<file path="config.mk">
export PLATFORM = ihp-sg13g2
export DESIGN_NAME = sipo_deserializer
export DESIGN_NICKNAME = d
export VERILOG_FILES = /design/src/rtl/sipo_deserializer.sv
export SDC_FILE = /design/constraint.sdc
export NUM_CORES = 1
export LEC_CHECK = 0
export ABC_AREA = 1
export BUFFER_PORTS_ARGS = -buffer_cell sg13g2_buf_2
export CORE_MARGIN = 20
export CORE_UTILIZATION = 30
export CTS_CLUSTER_DIAMETER = 80
export CTS_CLUSTER_SIZE = 8
export DETAILED_ROUTE_END_ITERATION = 16
export MAX_ROUTING_LAYER = Metal4
export PLACE_DENSITY_LB_ADDON = 0.3
export REMOVE_ABC_BUFFERS = 1
export SYNTH_ARGS = -nofsm -noshare
export SYNTH_HDL_FRONTEND = slang
export SYNTH_SLANG_ARGS = --single-unit
export TNS_END_PERCENT = 30
</file>
<file path="constraint.sdc">
create_clock -name clk -period 0.8 [get_ports clk]
set_input_delay 0 -clock clk [delete_from_list [all_inputs] [get_ports clk]]
set_output_delay 0 -clock clk [all_outputs]
set_load 0.01 [all_outputs]
</file>
<file path="src/rtl/sipo_deserializer.sv">
// rtl/sipo_deserializer.sv - serial-in parallel-out word assembler with valid/ready output
// Collects sin_en-qualified bits into WIDTH-bit words; flags a sticky overrun on a dropped word.
module sipo_deserializer #(
  parameter int WIDTH     = 8,
  parameter bit MSB_FIRST = 1'b1
) (
  input  logic                     clk,
  input  logic                     rst,
  input  logic                     sin,
  input  logic                     sin_en,
  input  logic                     sof,
  input  logic                     out_ready,
  input  logic                     clr_ovr,
  output logic [WIDTH-1:0]         out_data,
  output logic                     out_valid,
  output logic [$clog2(WIDTH)-1:0] bit_cnt,
  output logic                     overrun
);

  localparam int CW = $clog2(WIDTH);
  localparam logic [CW-1:0] LAST = CW'(WIDTH - 1);

  logic [WIDTH-1:0] shreg;
  logic [WIDTH-1:0] shreg_base;
  logic [WIDTH-1:0] shreg_next;
  logic             complete;
  logic             slot_free;

  // sof drops the partial word before the new bit shifts in
  always_comb begin
    shreg_base = sof ? '0 : shreg;
    if (MSB_FIRST) shreg_next = {shreg_base[WIDTH-2:0], sin};
    else           shreg_next = {sin, shreg_base[WIDTH-1:1]};
  end

  assign complete  = sin_en && !sof && (bit_cnt == LAST);
  assign slot_free = !out_valid || out_ready;

  always_ff @(posedge clk or negedge rst) begin
    if (!rst) begin
      shreg   <= '0;
      bit_cnt <= '0;
    end else if (sin_en) begin
      shreg   <= shreg_next;
      bit_cnt <= (sof || complete) ? ((sof) ? CW'(1) : '0) : bit_cnt + 1'b1;
    end else if (sof) begin
      shreg   <= '0;
      bit_cnt <= '0;
    end
  end

  always_ff @(posedge clk or negedge rst) begin
    if (!rst) begin
      out_data  <= '0;
      out_valid <= 1'b0;
      overrun   <= 1'b0;
    end else begin
      if (complete && slot_free) begin
        out_data  <= shreg_next;
        out_valid <= 1'b1;
      end else if (out_valid && out_ready) begin
        out_valid <= 1'b0;
      end
      // set has priority over clear
      if (complete && !slot_free) overrun <= 1'b1;
      else if (clr_ovr)           overrun <= 1'b0;
    end
  end

endmodule
</file>
==> results of run 1 <==
-- per-layer routing --
layer,GRT usage,up-vias,wire [µm]
Metal5,-,-,0
Metal4,0,0,6
Metal3,0.0570,2,1390
Metal2,0.0924,314,1580
Metal1,-,390,-
-- cells in the mapped netlist (all sizes together) --
| library cell | count |
|---|---|
| nand2 | 21 |
| dfrbpq | 20 |
| inv | 11 |
| nor2 | 11 |
| nand4 | 8 |
| a21oi | 7 |
| buf | 4 |
| mux2 | 3 |
| nor2b | 3 |
| o21ai | 2 |
| nand2b | 1 |
| nand3 | 1 |
| xnor2 | 1 |
-- stage by stage --
step | power (µW) | hold slack [ps]
after floorplan | 1550 | 71.9
after global placement | 1650 | 188
after detailed placement | 1650 | 193
after CTS | 2110 | 50.1
after global routing | 2190 | 45.2
final | 2100 | 43.9
-- report_power, final --
part	switching, µW	total [µW]	internal, µW
Sequential	18.5	1460	1440
Clock	219	449	230
Combinational	98.5	195	96.0
Total	336	2100	1760
-- registers in the layout, indices dropped and copies added, names as in the netlist --
signal,flops
overrun,1
out_valid,1
out_data,8
bit_cnt,3
shreg,7
-- logic make-up (layout without fill, tap and decap cells) --
logic type / count (synthesis) / in the layout / synth area share
XOR/XNOR: 1 / 1 / 0.00893
AO/OA/AOI/OAI: 9 / 9 / 0.0502
multiplexers: 3 / 3 / 0.0335
buffers and inverters: 15 / 52 / 0.0737
flip-flops: 20 / 20 / 0.603
AND/OR/NAND/NOR: 45 / 45 / 0.231
-- cell type report --
class,instances,area share
clock buffer,5,0.0362
inverter,11,0.0325
sequential,20,0.490
timing repair buffer,36,0.172
multi-input combinational,58,0.269
-- what timing repair did --
| item | 4_1_cts | 5_1_grt |
|---|---|---|
| setup buffers | 0 | 3 |
| hold endpoints to repair | 2 | 0 |
| pin swaps | 0 | 3 |
| hold buffers | 2 | 0 |
| setup endpoints to repair | 1 | 9 |
| gates resized for setup | 2 | 6 |
-- worst max path at each step --
stage	slack, ps	endpoint	startpoint
floorplan	-110	out_data[0]	bit_cnt[0]
global placement	60	out_data[6]	bit_cnt[1]
detailed placement	30	out_data[6]	bit_cnt[1]
CTS	4	out_data[2]	bit_cnt[1]
global route	-10	out_data[3]	bit_cnt[1]
finish	40	out_data[2]	bit_cnt[1]
==> flow_metrics.env, run 1 <==
export IMPL_outcome="completed"
export IMPL_drive_above_1_share=0.308
export IMPL_place_area_um2=1840
export IMPL_ys_warn_count=1
export IMPL_syn_cell_area_um2=1630
export IMPL_multiInputGateArea_um2=541
export IMPL_clk_pin_slew_ps=40
export IMPL_max_stage_delay_ps=190
export IMPL_p_per_area_nw_per_um2=1050
export IMPL_place_hpwl_mm=2.23
export IMPL_wl_mm=2.98
export IMPL_r2r_start="bit_cnt[1]"
export IMPL_syn_inst=93
export IMPL_yosys_area_top_type="dfrbpq_1"
export IMPL_rr_worst_depth=6
export IMPL_endpoint_kind="flop"
export IMPL_cp_start_kind="flop"
export IMPL_fp_dieH_um=114
export IMPL_dieArea_um2=12900
export IMPL_dr_pass1_iters=4
export IMPL_final_cell_mix="buf_2 (23), dfrbpq_1 (18), nand2_1 (15), nor2_1 (11), inv_1 (10)"
export IMPL_dr_total_vias=706
export IMPL_setup_tns_ps=0
export IMPL_arrival_ps=840
export IMPL_nets=139
export IMPL_hp_class="primary input to asynchronous set/reset pin"
export IMPL_via_per_inst=5.43
export IMPL_max_freq_mhz=1310
export IMPL_grt_pass1_vias=763
export IMPL_grt_max_degree=9
export IMPL_ys_ff_latch=20
export IMPL_ir_drop_v=0.00562
export IMPL_syn_avg_cell_area_um2=17.5
export IMPL_final_period_utilization=0.951
export IMPL_cp_slowest_cell="dfrbpq_2"
export IMPL_fp_dieW_um=114
export IMPL_required_ps=880
export IMPL_drv_cap=0
export IMPL_num_antenna_cells=0
export IMPL_path_max_fanout=8
export IMPL_worst_pin_slew_ps=176
export IMPL_design_area_um2=2010
export IMPL_crit_top_cell="nand2_1"
export IMPL_clock_root_buffer="buf_4"
export IMPL_area_delta_synth_final_pct=23.4
export IMPL_drv_fanout=0
export IMPL_n_fill_cell=325
export IMPL_coreArea_um2=5000
export IMPL_final_util=0.402
export IMPL_crit_type="flop to flop"
export IMPL_ff2ff_setup_slack_ps=40
export IMPL_route_detailed_drc=0
export IMPL_synth_cell_types=19
export IMPL_cts_path_max_buffers=2
export IMPL_floorplan_initialDensity=0.325
export IMPL_grt_ovfl_total=0
export IMPL_layout_cells_non_filler=130
export IMPL_gp_congestion=0.609
export IMPL_hold_violations=0
export IMPL_clk_latency_ps=190
export IMPL_ant_nets=0
export IMPL_yosysSeqAreaShare=0.603
export IMPL_final_common_cell="buf_2"
export IMPL_cts_sinks=20
export IMPL_relSlewSlack=0.930
export IMPL_crit_family="simple AND/OR/NAND/NOR gates"
export IMPL_layout_min_cycle_time_ps=760
export IMPL_core_rowCount=18
export IMPL_cp_num_cells=6
export IMPL_placed_cells=120
export IMPL_synth_top_area_share=0.603
export IMPL_crit_buf_inv=1
export IMPL_numCtsBuffers=5
export IMPL_htree_levels=2
export IMPL_p_leak_uw=0.195
export IMPL_tapCellCount=0
export IMPL_slew_violations=0
export IMPL_drt_wirelength_per_cell_um=22.9
export IMPL_antenna_found_initial=0
export IMPL_crit_chain="nand2_2, nor2b_2, nand3_1, buf_4, nand2_1, nand2_1"
export IMPL_reg2reg_to="out_data[2]"
export IMPL_finalSetupViolCount=0
export IMPL_synthTopCellsByArea="dfrbpq_1 (60%), nand2_1 (8.5%), nand4_1 (5.4%)"
export IMPL_track_usage=0.0505
export IMPL_grt_pass1_wl_mm=4.73
export IMPL_port_buffers=19
export IMPL_ff_latch_area_um2=983
export IMPL_place_ws_ps=27.3
export IMPL_setup_ws_ps=39.5
export IMPL_rsz0062_at_grt="true"
export IMPL_skew_ps=5.02
export IMPL_drt_iter0_markers=25
export IMPL_cts_tree="built"
export IMPL_top_level_ports=20
Note: power is estimated with default switching activity, not from simulation.
==> inputs of run 2 (changes only) <==
Settings changed: CORE_AREA set to 20 20 83 86, CORE_MARGIN 20 to unset, CORE_UTILIZATION 30 to unset, DIE_AREA set to 0 0 103 106.
==> flow_metrics.env, run 2 (synthesis gave the netlist of run 1 again) <==
export IMPL_crit_type="flop to flop"
export IMPL_clock_root_buffer="buf_2"
export IMPL_final_cell_mix="buf_2 (27), dfrbpq_1 (19), nand2_1 (16), nor2_1 (11), buf_1 (11)"
export IMPL_final_period_utilization=0.930
export IMPL_floorplan_initialDensity=0.431
export IMPL_skew_ps=7.22
export IMPL_max_stage_delay_ps=200
export IMPL_clk_pin_slew_ps=60
export IMPL_crit_top_cell="nand2_1"
export IMPL_htree_levels=2
export IMPL_top_level_ports=20
export IMPL_coreArea_um2=3770
export IMPL_area_delta_synth_final_pct=20.3
export IMPL_cp_start_kind="flop"
export IMPL_timing_hold_ws_ps=31.3
export IMPL_ff2ff_setup_slack_ps=60
export IMPL_hold_violations=0
export IMPL_ant_nets=0
export IMPL_worst_pin_slew_ps=175
export IMPL_layout_min_cycle_time_ps=744
export IMPL_grt_pass1_vias=743
export IMPL_place_area_um2=1850
export IMPL_final_common_cell="buf_2"
export IMPL_required_ps=870
export IMPL_top_regs="out_data x8, shreg x7, bit_cnt x3"
export IMPL_endpoint_kind="flop"
export IMPL_via_per_inst=5.25
export IMPL_port_buffers=19
export IMPL_cp_startpoint="bit_cnt[0]"
export IMPL_ir_drop_v=0.00648
export IMPL_max_freq_mhz=1340
export IMPL_dr_pass1_iters=4
export IMPL_route_detailed_drc=0
export IMPL_r2r_start="bit_cnt[0]"
export IMPL_tapCellCount=0
export IMPL_p_leak_uw=0.122
export IMPL_p_per_area_nw_per_um2=1000
export IMPL_relSlewSlack=0.930
export IMPL_cp_num_cells=6
export IMPL_grt_ovfl_total=0
export IMPL_setup_ws_ps=56.2
export IMPL_gp_congestion=0.610
export IMPL_dieArea_um2=10900
export IMPL_place_ws_ps=48.9
export IMPL_drv_fanout=0
export IMPL_crit_buf_inv=1
export IMPL_dr_max_layer_used="Metal4"
export IMPL_rsz0062_at_grt="true"
export IMPL_cts_path_max_buffers=2
export IMPL_drt_wirelength_per_cell_um=20.1
export IMPL_fp_dieW_um=103
export IMPL_antenna_found_initial=0
export IMPL_fp_dieH_um=106
export IMPL_core_rowCount=16
export IMPL_num_antenna_cells=0
export IMPL_cts_tree="built"
export IMPL_track_usage=0.0517
export IMPL_drt_iter0_markers=37
export IMPL_slew_violations=0
export IMPL_rr_worst_depth=6
export IMPL_grt_pass1_wl_mm=4.26
export IMPL_place_hpwl_mm=2.04
export IMPL_clk_latency_ps=180
export IMPL_cts_sinks=20
export IMPL_dr_total_vias=683
export IMPL_numCtsBuffers=5
export IMPL_dr_wl_metal3_mm=1.15
export IMPL_crit_chain="nand2_2, nor2b_2, nand3_1, buf_4, nand2_1, nand2_1"
export IMPL_grt_max_degree=9
export IMPL_drv_cap=0
export IMPL_largest_reg_flops=8
export IMPL_arrival_ps=810
export IMPL_reg2reg_to="out_data[7]"
export IMPL_drive_above_1_share=0.277
export IMPL_wl_mm=2.61
export IMPL_wl_metal4_um=17
export IMPL_finalSetupViolCount=0
export IMPL_top_register="out_data"
export IMPL_outcome="completed"
export IMPL_path_max_fanout=8
export IMPL_crit_family="simple AND/OR/NAND/NOR gates"
export IMPL_endpoint="out_data[7]"
export IMPL_nets=139
export IMPL_hp_class="primary input to asynchronous set/reset pin"
export IMPL_cp_slowest_cell="dfrbpq_1"
export IMPL_wl_metal2_mm=1.45
export IMPL_design_area_um2=1960
[run 2: area by class of cell]
class | instances | area (µm²)
Multi-Input combinational cell | 58 | 537
Clock buffer | 5 | 45.4
Sequential cell | 20 | 982
Fill cell | 221 | 1820
Timing Repair Buffer | 36 | 327
Inverter | 11 | 65.3
[run 2: worst min-delay path by stage]
stage                        from          end  slack [ps]  cells after the start
after detailed placement      sin  out_data[0]         200                      3
after CTS                     rst     shreg[4]          30                      1
after floorplan            sin_en     shreg[6]          70                      1
after global placement    clr_ovr      overrun         190                      3
final                         rst     shreg[4]          30                      1
after global routing          rst     shreg[4]          20                      1
[run 2: repair_timing]
| action | in CTS | in global routing |
|---|---|---|
| setup buffers | 0 | 2 |
| endpoints found under the setup margin | 0 | 8 |
| hold buffers | 2 | 0 |
| resized for setup | 0 | 5 |
| hold endpoints to repair | 2 | 0 |
[run 2: where the power goes]
group | switching, µW | internal [µW]
Clock | 195 | 124
Sequential | 17.8 | 1430
Combinational | 96.0 | 91.8
[run 2: metal layers]
| metal | up-vias | GRT usage |
|---|---|---|
| Metal5 | - | - |
| Metal4 | 0 | 0 |
| Metal3 | 4 | 0.0599 |
| Metal2 | 291 | 0.0920 |
| Metal1 | 388 | - |
[run 2: through the flow]
step | total power, µW | utilization | cells | setup TNS, ps
global placement | 1650 | 0.489 | 121 | 0
floorplan | 1550 | - | 89 | -852
finish | 1960 | 0.518 | 130 | 0
global route | 2030 | 0.518 | 130 | -251
detailed placement | 1650 | 0.489 | 121 | 0
CTS | 1970 | 0.510 | 128 | 0
==> inputs of run 3 (changes only) <==
Clock period 0.8 ns to 0.9 ns, I/O delays scaled along.
==> flow_metrics.env, run 3 (synthesis gave the netlist of run 1 again) <==
export IMPL_outcome="completed"
export IMPL_drt_wirelength_per_cell_um=20.9
export IMPL_crit_buf_inv=1
export IMPL_p_per_area_nw_per_um2=889
export IMPL_core_rowCount=16
export IMPL_holdCritStartpoint="sin_en"
export IMPL_reg2reg_to="out_data[6]"
export IMPL_track_usage=0.0544
export IMPL_floorplan_initialDensity=0.431
export IMPL_final_common_cell="buf_2"
export IMPL_top_level_ports=20
export IMPL_largest_reg_flops=8
export IMPL_top_regs="out_data x8, shreg x7, bit_cnt x3"
export IMPL_path_max_fanout=8
export IMPL_dr_total_vias=699
export IMPL_ant_nets=0
export IMPL_drt_iter0_markers=21
export IMPL_max_freq_mhz=1250
export IMPL_slew_violations=0
export IMPL_wl_mm=2.67
export IMPL_ff2ff_setup_slack_ps=100
export IMPL_route_detailed_drc=0
export IMPL_grt_pass1_wl_mm=4.36
export IMPL_clk_pin_slew_ps=60
export IMPL_fp_dieW_um=103
export IMPL_clock_root_buffer="buf_2"
export IMPL_rr_worst_depth=5
export IMPL_r2r_start="bit_cnt[0]"
export IMPL_crit_type="flop to flop"
export IMPL_layout_min_cycle_time_ps=800
export IMPL_wl_metal4_um=56
export IMPL_htree_levels=2
export IMPL_cp_slowest_cell="dfrbpq_1"
export IMPL_numCtsBuffers=5
export IMPL_crit_chain="nand2_2, nor2b_2, buf_2, nand4_1, nand2_1"
export IMPL_grt_ovfl_total=0
export IMPL_ir_drop_v=0.00991
export IMPL_max_stage_delay_ps=220
export IMPL_timing_hold_ws_ps=35.1
export IMPL_ff_latch_area_um2=980
export IMPL_relSlewSlack=0.905
export IMPL_p_leak_uw=0.121
export IMPL_wl_metal2_mm=1.46
export IMPL_cp_startpoint="bit_cnt[0]"
export IMPL_n_fill_cell=234
export IMPL_design_area_um2=1960
export IMPL_fp_dieH_um=106
export IMPL_multiInputGateArea_um2=526
export IMPL_clk_latency_ps=190
export IMPL_drv_cap=0
export IMPL_coreArea_um2=3770
export IMPL_skew_ps=5.46
export IMPL_crit_family="simple AND/OR/NAND/NOR gates"
export IMPL_area_delta_synth_final_pct=20.6
export IMPL_drive_above_1_share=0.234
export IMPL_dr_max_layer_used="Metal4"
export IMPL_power_total_uw=1740
export IMPL_final_cell_mix="buf_2 (25), dfrbpq_1 (20), nand2_1 (19), nor2_1 (11), inv_1 (10)"
export IMPL_arrival_ps=870
export IMPL_num_antenna_cells=0
export IMPL_dieArea_um2=10900
export IMPL_grt_max_degree=9
export IMPL_finalSetupViolCount=0
export IMPL_dr_pass1_iters=4
export IMPL_cts_path_max_buffers=2
export IMPL_gp_congestion=0.591
export IMPL_place_area_um2=1810
export IMPL_required_ps=970
export IMPL_nets=137
export IMPL_place_hpwl_mm=2.05
export IMPL_final_period_utilization=0.889
export IMPL_top_register="out_data"
export IMPL_endpoint="out_data[6]"
export IMPL_via_per_inst=5.46
export IMPL_worst_pin_slew_ps=237
export IMPL_port_buffers=19
export IMPL_dr_wl_metal3_mm=1.16
export IMPL_grt_pass1_vias=731
export IMPL_hp_class="primary input to flop"
export IMPL_tapCellCount=0
export IMPL_final_util=0.520
export IMPL_cp_start_kind="flop"
export IMPL_cp_num_cells=5
export IMPL_rsz0062_at_grt="false"
export IMPL_hold_violations=0
export IMPL_drv_fanout=0
export IMPL_endpoint_kind="flop"
export IMPL_antenna_found_initial=0
export IMPL_cts_tree="built"
export IMPL_cts_sinks=20
## run 3: cell types whose count changed in the layout (fill, tap and decap cells not counted)
cell,before,now
buf_1,11,7
dlygate4sd3_1,2,6
nand2_1,16,19
nand2_2,5,2
buf_2,27,25
dfrbpq_1,19,20
dfrbpq_2,1,0
## run 3: metrics by stage
stage / TNS (ps) / worst slack, ps / std cells
CTS: 0 / 49.9 / 125
global route: 0 / 6.85 / 128
global placement: 0 / 96.7 / 117
floorplan: -59.4 / -8.49 / 89
finish: 0 / 100 / 128
detailed placement: 0 / 73.1 / 117
## run 3: per-layer routing
layer,up-vias,GRT usage
Metal4,0,0
Metal3,6,0.0586
Metal1,385,-
Metal2,308,0.103
Metal5,-,-
## run 3: worst reg2reg max path: stages (launching register included)
cell,delay (ps)
dfrbpq_1,220
nand2_2,80
nor2b_2,70
buf_2,120
nand4_1,120
nand2_1,60
## run 3: area by class of cell
class,count,area share
inverters,11,0.0333
flip-flops and latches,20,0.500
multi-input cells,58,0.268
clock buffers,5,0.0231
repair buffers,34,0.176
## run 3: repair_timing
| action | 4_1_cts | 5_1_grt |
|---|---|---|
| setup buffers | 0 | 0 |
| setup endpoints to repair | 0 | 8 |
| resized for setup | 0 | 3 |
| hold endpoints to repair | 4 | 5 |
| hold buffers | 3 | 3 |
## run 3: report_power, final
group          internal [µW]  switching [µW]
registers               1270            22.1
logic                   81.8            77.6
clock network            110             180
## run 3: worst min path at each step
stage	to	depth (start not counted)	slack (ps)
detailed placement	out_data[0]	3	190
global route	shreg[4]	3	20
CTS	shreg[4]	1	5
floorplan	shreg[6]	1	70
global placement	overrun	3	190
finish	shreg[6]	3	40
